## config.mk

```make
export PLATFORM = ihp-sg13g2
export DESIGN_NAME = avalon_rr_arbiter
export DESIGN_NICKNAME = d
export VERILOG_FILES = /design/src/rtl/avalon_rr_arbiter.sv
export SDC_FILE = /design/constraint.sdc
export NUM_CORES = 1
export LEC_CHECK = 0
export ABC_AREA = 1
export BUFFER_PORTS_ARGS = -buffer_cell sg13g2_buf_2
export CORE_MARGIN = 20
export CORE_UTILIZATION = 30
export DETAILED_ROUTE_END_ITERATION = 10
export GPL_ROUTABILITY_DRIVEN = 1
export PLACE_DENSITY = 0.69
export SKIP_CTS_REPAIR_TIMING = 1
export SYNTH_ARGS = -nofsm -noshare
export SYNTH_HDL_FRONTEND = slang
export SYNTH_SLANG_ARGS = --single-unit
```

## constraint.sdc

```tcl
create_clock -name clk -period 1.5 [get_ports clk]
set_input_delay 0.225 -clock clk [delete_from_list [all_inputs] [get_ports clk]]
set_output_delay 0.225 -clock clk [all_outputs]
set_load 0.02 [all_outputs]
```

## src/rtl/avalon_rr_arbiter.sv

```systemverilog
// avalon_rr_arbiter
// Shares one Avalon-MM slave between two masters using round-robin
// arbitration. A grant is held until the slave accepts the command
// (waitrequest low). A watchdog aborts a stalled transaction after TIMEOUT
// busy cycles: the master is released with all-ones readdata and the
// sticky timeout flag is set.
//
// Ports:
//   clk, reset            clock, asynchronous active-high reset
//   m0_* / m1_*           master ports (address, read, write, writedata in;
//                         readdata, waitrequest out)
//   s_*                   slave port (address, read, write, writedata out;
//                         readdata, waitrequest in)
//   timeout               sticky watchdog error, cleared only by reset
module avalon_rr_arbiter #(
    parameter int ADDR_WIDTH = 32,
    parameter int DATA_WIDTH = 32,
    parameter int TIMEOUT    = 2047
) (
    input  logic                  clk,
    input  logic                  reset,
    input  logic [ADDR_WIDTH-1:0] m0_address,
    input  logic                  m0_read,
    input  logic                  m0_write,
    input  logic [DATA_WIDTH-1:0] m0_writedata,
    output logic [DATA_WIDTH-1:0] m0_readdata,
    output logic                  m0_waitrequest,
    input  logic [ADDR_WIDTH-1:0] m1_address,
    input  logic                  m1_read,
    input  logic                  m1_write,
    input  logic [DATA_WIDTH-1:0] m1_writedata,
    output logic [DATA_WIDTH-1:0] m1_readdata,
    output logic                  m1_waitrequest,
    output logic [ADDR_WIDTH-1:0] s_address,
    output logic                  s_read,
    output logic                  s_write,
    output logic [DATA_WIDTH-1:0] s_writedata,
    input  logic [DATA_WIDTH-1:0] s_readdata,
    input  logic                  s_waitrequest,
    output logic                  timeout
);

    // Counter holds 0..TIMEOUT-1 and never needs to wrap.
    localparam int WD_W = $clog2(TIMEOUT + 1);
    localparam logic [WD_W-1:0] WD_LAST = WD_W'(TIMEOUT - 1);

    typedef enum logic [1:0] {IDLE, BUSY0, BUSY1} state_t;

    state_t          state, state_nxt;
    logic            last_grant, last_grant_nxt;
    logic [WD_W-1:0] wd_count, wd_nxt;
    logic            timeout_nxt;

    logic                  m0_req, m1_req;
    logic                  busy, sel1;
    logic                  cmd_rd, cmd_wr, cmd_any;
    logic                  done, abort;
    logic [ADDR_WIDTH-1:0] g_addr;
    logic [DATA_WIDTH-1:0] g_wdata;
    logic [DATA_WIDTH-1:0] g_rdata;
    logic                  g_release;

    assign m0_req = m0_read | m0_write;
    assign m1_req = m1_read | m1_write;

    // Granted-master command mux. Write wins over read when both are set;
    // a master that drops its request yields no command at all.
    always_comb begin
        busy    = (state != IDLE);
        sel1    = (state == BUSY1);
        g_addr  = sel1 ? m1_address   : m0_address;
        g_wdata = sel1 ? m1_writedata : m0_writedata;
        cmd_wr  = busy & (sel1 ? m1_write : m0_write);
        cmd_rd  = busy & (sel1 ? (m1_read & ~m1_write) : (m0_read & ~m0_write));
        cmd_any = cmd_rd | cmd_wr;
        done    = cmd_any & ~s_waitrequest;
        abort   = cmd_any & s_waitrequest & (wd_count == WD_LAST);
    end

    // Slave side: command is withdrawn on the abort cycle so the slave
    // never sees a half-accepted access.
    always_comb begin
        s_read      = cmd_rd & ~abort;
        s_write     = cmd_wr & ~abort;
        s_address   = busy ? g_addr  : '0;
        s_writedata = busy ? g_wdata : '0;
    end

    // Master side: only the granted master is ever released.
    always_comb begin
        g_release = done | abort;
        g_rdata   = abort ? '1 : (done ? s_readdata : '0);

        m0_waitrequest = 1'b1;
        m1_waitrequest = 1'b1;
        m0_readdata    = '0;
        m1_readdata    = '0;
        if (state == BUSY0) begin
            m0_waitrequest = ~g_release;
            m0_readdata    = g_rdata;
        end
        if (state == BUSY1) begin
            m1_waitrequest = ~g_release;
            m1_readdata    = g_rdata;
        end
    end

    // Next state. Every BUSY exit returns to IDLE, giving the one-cycle
    // bubble in which the other master can win arbitration.
    always_comb begin
        state_nxt      = state;
        last_grant_nxt = last_grant;
        wd_nxt         = wd_count;
        timeout_nxt    = timeout | abort;
        case (state)
            IDLE: begin
                // On a tie, the master not granted last time wins.
                if (m0_req && (!m1_req || last_grant)) begin
                    state_nxt      = BUSY0;
                    last_grant_nxt = 1'b0;
                    wd_nxt         = '0;
                end else if (m1_req) begin
                    state_nxt      = BUSY1;
                    last_grant_nxt = 1'b1;
                    wd_nxt         = '0;
                end
            end
            BUSY0, BUSY1: begin
                if (!cmd_any || done || abort)
                    state_nxt = IDLE;
                else
                    wd_nxt = wd_count + 1'b1;
            end
            default: state_nxt = IDLE;
        endcase
    end

    always_ff @(posedge clk or posedge reset) begin
        if (reset) begin
            state      <= IDLE;
            last_grant <= 1'b1;
            wd_count   <= '0;
            timeout    <= 1'b0;
        end else begin
            state      <= state_nxt;
            last_grant <= last_grant_nxt;
            wd_count   <= wd_nxt;
            timeout    <= timeout_nxt;
        end
    end

endmodule

```

## Yosys cells after proc, flatten, opt, wreduce, memory -nomap -nowiden

Cells that the tools add are included.

| storage, ports and cells | value |
|---|---|
| flip-flop bits (word level) | 15 |
| bits of input ports | 167 |
| output and inout port bits | 133 |
| logic and storage cells | 66 |

| operators by class | value |
|---|---|
| $add $sub $neg | 1 |
| equality and inequality tests | 6 |
| muxes and demuxes | 22 |
| bitwise operators | 19 |
| reductions and logical operators | 14 |

Operators with widths:

| kind | number |
|---|---|
| $mux 32 | 8 |
| $mux 11 | 3 |
| $pmux 11 s2 | 1 |
| $add 11x1->11 const B | 1 |
| $eq 11x11->1 const B | 1 |
| $and 1x1->1 | 9 |
| $mux 1 | 6 |
| $mux 2 | 3 |
| $reduce_bool 2->1 | 3 |
| $not 1->1 | 5 |
| $or 1x1->1 | 5 |
| $ne 2x2->1 const B | 2 |
| $pmux 2 s2 | 1 |
| $reduce_and 2->1 | 2 |
| $logic_or 1x1->1 | 3 |
| $ne 3x3->1 const B | 1 |
| $reduce_and 3->1 | 1 |
| $eq 2x1->1 const B | 1 |
| $eq 2x2->1 const B | 1 |
| $logic_not 1->1 | 2 |
| $logic_not 2->1 | 1 |
| $reduce_or 2->1 | 1 |
| $logic_and 1x1->1 | 1 |

## Longest topological paths before layout

Gate-level depths: netlist of run 1.

| depth | value |
|---|---|
| depth in word-level cells | 10 |
| gate-level depth with buffers | 11 |
| gate-level depth less buffers | 10 |

## Worst setup path before layout of run 1

Ideal clock, no wire load.

| timing | value |
|---|---|
| path kind | reg-to-output |
| start | register wd_count[4] |
| end | output m0_readdata[14] |
| arrival | 0.971 ns |
| required time | 1.275 ns |
| setup slack | 0.304 ns |
| stages on the path, launching flop included | 9 |
| path buffers | 2 |
| path through | dfrbpq_1 -> nand2_2 -> nor2_2 -> nor2b_2 -> and3_1 -> buf_8 -> buf_8 -> nor2_1 -> nor2_1 |

| between the ends | value |
|---|---|
| longest elaborated chain between the ends | 4 |

RTL lines:

| what | line | RTL |
|---|---|---|
| from (decl) | 51 | `logic [WD_W-1:0] wd_count, wd_nxt;` |
| from (signal assigned) | 147 | `wd_count <= wd_nxt;` |
| $eq 11x11->1 | 77 | `abort = cmd_any & s_waitrequest & (wd_count == WD_LAST);` |
| $and 1x1->1 | 77 |  |
| $mux 32 | 92 | `g_rdata = abort ? '1 : (done ? s_readdata : '0);` |
| $mux 32 | 98 | `if (state == BUSY0) begin` |
| to (decl) | 26 | `output logic [DATA_WIDTH-1:0] m0_readdata,` |

Every way passes these cells.

## Worst setup path in the final report of run 1

| timing | value |
|---|---|
| start | register wd_count[5] |
| end | register wd_count[5] |

| between the ends | value |
|---|---|
| longest elaborated chain between the ends | 5 |
| elaborated cells on any way between the ends | 8 |
| classes of those cells | 1 x add/sub; 2 x eq/ne; 2 x mux; 1 x bitwise; 2 x reduce/logical |

RTL lines:

| what |
|---|
| parallel branches: the longest is 5 deep, another holds $add 11x1->11 |

Parallel ways; which one is timed is not known. The select of a mux whose other input is x is not followed.
A chain may end at the register's enable or synchronous reset.

==> results_dict.tcl, run 1 <==
set metrics [dict create \
    final_layout_size_suffix_gt1_share_pct 55.1 \
    combPwrFrac_pct 75.5 \
    htree_num_levels 2 \
    p_total_mw 3.69 \
    yosys-top-cells-area "dfrbpq_1 17%, nand2_1 15%, o21ai_1 15%" \
    gp_congestion 0.656 \
    finalHoldViolCount 0 \
    report.final.slew_viol_count 0 \
    rsz0062_at_grt "yes" \
    yosysUniqueCellTypes 23 \
    grt_pass1_vias 3614 \
    fp.dieH_um 160 \
    cts_tree "built" \
    wl_per_cell_um 26.6 \
    firstDrtPassIters 4 \
    drc 0 \
    p_leak_nw 424 \
    grt_use_total_pct 9.79 \
    routed_wl_um 21700 \
    min_path_type "reg -> reg" \
    grt_overflow 0 \
    clock_sinks 15 \
    violations "setup timing" \
    fin_ws_ps -47.5 \
    hold_slack_ps 320 \
    min_period_ps 1550 \
    cp.arrival_ps 1610 \
    place_ws_ps 38.7 \
    tightestPinTransition_ps 210 \
    port_buffers 299 \
    internal-power_mw 1.88 \
    taps 0 \
    worstPathMaxFanout 4 \
    die_x_um 160 \
    grt_pass1_wl_um 27900 \
    yosysSeqAreaShare_pct 17.0 \
    synthCells 444 \
    dieArea_um2 25600 \
    root_buffer "buf_4" \
    end_kind "flop" \
    power.share.clock_pct 6.1 \
    drv_fanout 0 \
    hpwl_um 17800 \
    ios 300 \
    fmax_mhz 646 \
    final.period_utilization_pct 103 \
    yosys_warnings 1 \
    start_util_pct 30.8 \
    max-cap-violations 0 \
    setup_viol 23 \
    vias 4054 \
    power_frac_seq_pct 18.4 \
    rr_worst_depth 18 \
    yosysTopAreaCell "dfrbpq_1" \
    clk_pin_slew_ps 40 \
    syn_area_per_cell_um2 9.72 \
    vias_per_cell 4.99 \
    core_area_um2 14000 \
    nNetsFinal 981 \
    synth_fp_nets 611 \
    placementRows 31 \
    clk_latency_ps 190 \
    antenna_found_initial 0 \
    p_switching_mw 1.81 \
    ir_drop_uv 11100 \
    required_ps 1560 \
    cts_buffers 5 \
    antenna_left 0 \
    n_antenna_cell 0 \
    ys_ff_latch 15 \
    area_growth_pct 95.7 \
    final_util_pct 60.3 \
    max_slew_margin_pct 91.6 \
    crit_type "reg -> reg" \
    min_delay_path_depth 2 \
    n_fill_cell 812 \
    drtIter0Drc 222 \
    outcome "finished, violations left" \
    clk_path_buf_depth 2 \
    grt_max_degree 9 \
    swShare_pct 49.1 \
    synth_top_area_share_pct 17.0 \
    startpoint_type "flop" \
    p_per_area_nw_per_um2 437 \
    worst_clock_skew_ps 6.61 \
    netlist_area_um2 4310 \
]
[cell usage in the layout (no fill, tap or decap), types with 6 or more instances in the layout]
master,netlist,layout
buf_8,8,44
dfrbpq_2,0,9
nor2_2,45,85
o21ai_1,72,72
nand3_1,16,16
nand2_2,6,9
buf_1,14,56
buf_2,0,283
buf_4,4,7
dfrbpq_1,15,6
inv_1,79,80
nor2_1,68,28
nand2_1,90,87
[metrics by stage]
step           cell area (um2)  TNS, ps  instances
2_1_floorplan             4310        0        444
3_3_place_gp              7100        0        766
3_5_place_dp              7100        0        766
4_1_cts                   7180    -7640        772
5_1_grt                   8440    -4520        813
6_report                  8440     -318        813
[final timing paths]
kind	startpoint	to	slack, ps
min in group asynchronous	reset	state[0]	410
max in group asynchronous	reset	wd_count[7]	880
hold reg to reg	last_grant	last_grant	320
setup / recovery	wd_count[5]	wd_count[5]	-50
setup reg to reg	wd_count[5]	wd_count[5]	-50
hold / removal	last_grant	last_grant	320
[metal layers]
layer | GRT usage, % | wire length (um)
Metal2 | 26.9 | 12900
Metal4 | 0.213 | 794
Metal5 | 0 | 0
Metal3 | 13.7 | 7990
[registers in the layout (all words and copies together), names as in the netlist]
name	count
state	2
wd_count	11
last_grant	1
timeout	1
[power by group through the flow]
| stage | clock (mW) | sequential [mW] | combinational, mW |
|---|---|---|---|
| floorplan | 0 | 0.670 | 1.41 |
| global placement | 0 | 0.680 | 2.44 |
| detailed placement | 0 | 0.682 | 2.46 |
| CTS | 0.227 | 0.676 | 2.47 |
| global route | 0.243 | 0.686 | 2.99 |
| finish | 0.224 | 0.680 | 2.79 |
[synthesized netlist by cell type (all sizes together)]
cell type,number
nor3,1
o21ai,72
or2,2
nor2b,6
buf,26
and3,1
a22oi,1
nand3,16
nand2,96
xor2,3
nor2,113
xnor2,4
dfrbpq,15
a21oi,4
nand4,2
inv,82
[final cells by class]
cell class                      count  area (um2)  area share [%]
Multi-Input combinational cell    321        2930            34.7
Timing Repair Buffer              389        4220            50.0
Sequential cell                    15         751            8.90
Clock inverter                      1        5.44          0.0645
Inverter                           82         459            5.44
Clock buffer                        5        72.6           0.860
[logic make-up after synthesis]
kind of cell    after synthesis  synth area share (%)
flops                        15                  17.0
simple gates                237                  45.8
compound gates               77                  16.2
xor+xnor                      7                  2.35
buf+inv                     108                  18.6
[worst max-delay path, stage by stage, from the launching register on]
cell and delay, ps:
dfrbpq_2 210, buf_1 70, buf_1 70, buf_1 60
buf_1 60, buf_1 60, buf_1 60, buf_1 70
buf_1 80, buf_1 80, buf_1 70, buf_1 70
buf_1 60, buf_1 60, inv_1 50, nand3_1 80
a21oi_1 100, nand2_1 60, o21ai_1 40
Power figures use the tool's default switching activity.
==> run 2: changes to the inputs <==
- CORE_UTILIZATION: 30 -> 41
- PLACE_DENSITY: 0.69 -> 0.91
- clock period: 1.5 -> 1.88 ns (I/O delays scaled with it)
==> results_dict.tcl, run 2 (synthesis gave the netlist of run 1 again) <==
set metrics [dict create \
    vias_per_cell 5.26 \
    tightestPinTransition_ps 253 \
    min_path_type "reg -> reg" \
    worst_clock_skew_ps 1.80 \
    final.period_utilization_pct 93.9 \
    report.final.slew_viol_count 0 \
    area_growth_pct 63.4 \
    clock_sinks 15 \
    largest-register "wd_count" \
    end_kind "primary output" \
    drc 0 \
    clk_path_buf_depth 2 \
    clk_latency_ps 180 \
    grt_max_degree 9 \
    grt_pass1_wl_um 28900 \
    antenna_found_initial 0 \
    finalSetupTns_ps 0 \
    p_total_mw 2.69 \
    wl_metal2_um 10800 \
    power.share.clock_pct 6.4 \
    mostFrequentLayoutCell "buf_2" \
    placementRows 26 \
    taps 0 \
    grt_overflow 0 \
    n_antenna_cell 0 \
    top_regs "wd_count x11, state x2" \
    final_layout_size_suffix_gt1_share_pct 47.8 \
    gp_congestion 0.635 \
    startpoint_type "flop" \
    routed_wl_um 21100 \
    internal-power_mw 1.28 \
    required_ps 1600 \
    rsz0062_at_grt "no" \
    power_frac_seq_pct 20.1 \
    htree_num_levels 2 \
    vias 4010 \
    swShare_pct 52.3 \
    clk_pin_slew_ps 30 \
    p_per_area_nw_per_um2 381 \
    cts_buffers 5 \
    outcome "completed" \
    fp.dieH_um 143 \
    fmax_mhz 566 \
    finalHoldViolCount 0 \
    p_leak_nw 236 \
    nNetsFinal 930 \
    port_buffers 299 \
    p_switching_mw 1.41 \
    drv_fanout 0 \
    cts_tree "built" \
    metal3_length_um 8850 \
    wl_per_cell_um 27.7 \
    final_cell_mix "301 x buf_2, 90 x nand2_1, 80 x inv_1" \
    dieArea_um2 20300 \
    grt_pass1_vias 3532 \
    start_util_pct 42.9 \
    ios 300 \
    drtIter0Drc 286 \
    combPwrFrac_pct 73.4 \
    setup_viol 0 \
    cp.arrival_ps 1480 \
    worstPathMaxFanout 8 \
    largest_reg_flops 11 \
    max-cap-violations 0 \
    antenna_left 0 \
    wl_metal4_um 1500 \
    firstDrtPassIters 4 \
    grt_use_total_pct 13.4 \
    root_buffer "buf_4" \
    hpwl_um 19400 \
    min_period_ps 1770 \
    max_slew_margin_pct 89.9 \
    ir_drop_uv 8720 \
    core_area_um2 10000 \
    crit_type "reg -> out" \
    die_x_um 143 \
]
[run 2: changes by cell type in the layout (fill, tap and decap cells not counted), sizes merged]
cell and change:
buf -51
[run 2: area by class of cell]
class                      instances  area (um2)
fill                             545        3000
timing repair buffer             338        3010
clock buffer                       5        72.6
clock inverter                     1        5.44
inverter                          82         455
sequential                        15         735
multi-input combinational        321        2780
[run 2: critical path, cell delays in order (launching register included)]
cell and delay, ps:
dfrbpq_1 260, buf_1 190, buf_1 160, buf_1 170
buf_1 200, nand2_1 90, o21ai_1 80, buf_2 150
[run 2: stage by stage]
stage / utilization [%] / instances / instance area, um2 / hold slack (ps) / setup slack, ps
after floorplan: - / 444 / 4310 / 278 / 602
after global placement: 69.4 / 756 / 6970 / 297 / 322
after detailed placement: 69.4 / 756 / 6970 / 301 / 243
after CTS: 70.1 / 762 / 7050 / 314 / 102
after global routing: 70.2 / 762 / 7050 / 330 / 0.899
final: 70.2 / 762 / 7050 / 309 / 115
[run 2: final timing paths]
| kind | start | to | slack (ps) | cells after the start |
|---|---|---|---|---|
| setup / recovery | state[0] | s_address[10] | 110 | 7 |
| hold / removal | last_grant | last_grant | 310 | 2 |
| setup reg to reg | state[0] | wd_count[8] | 400 | 10 |
| hold reg to reg | last_grant | last_grant | 310 | 2 |
| max in group asynchronous | reset | state[0] | 1130 | 3 |
| min in group asynchronous | reset | wd_count[9] | 470 | 2 |
[run 2: layer usage]
layer   GRT usage (%)  vias to the layer above  part of all wire, %
Metal5              0                        -               0.0095
Metal1              -                     1989                    -
Metal2           35.7                     1802                   51
Metal3           19.0                      217                   42
Metal4           1.19                        2                  7.1
[run 2: power by group through the flow]
stage | logic, mW | clock network, mW | registers [mW]
final | 1.97 | 0.173 | 0.541
after detailed placement | 1.95 | 0 | 0.547
after global routing | 2.11 | 0.188 | 0.546
after global placement | 1.91 | 0 | 0.544
after floorplan | 1.13 | 0 | 0.534
after CTS | 1.96 | 0.176 | 0.541
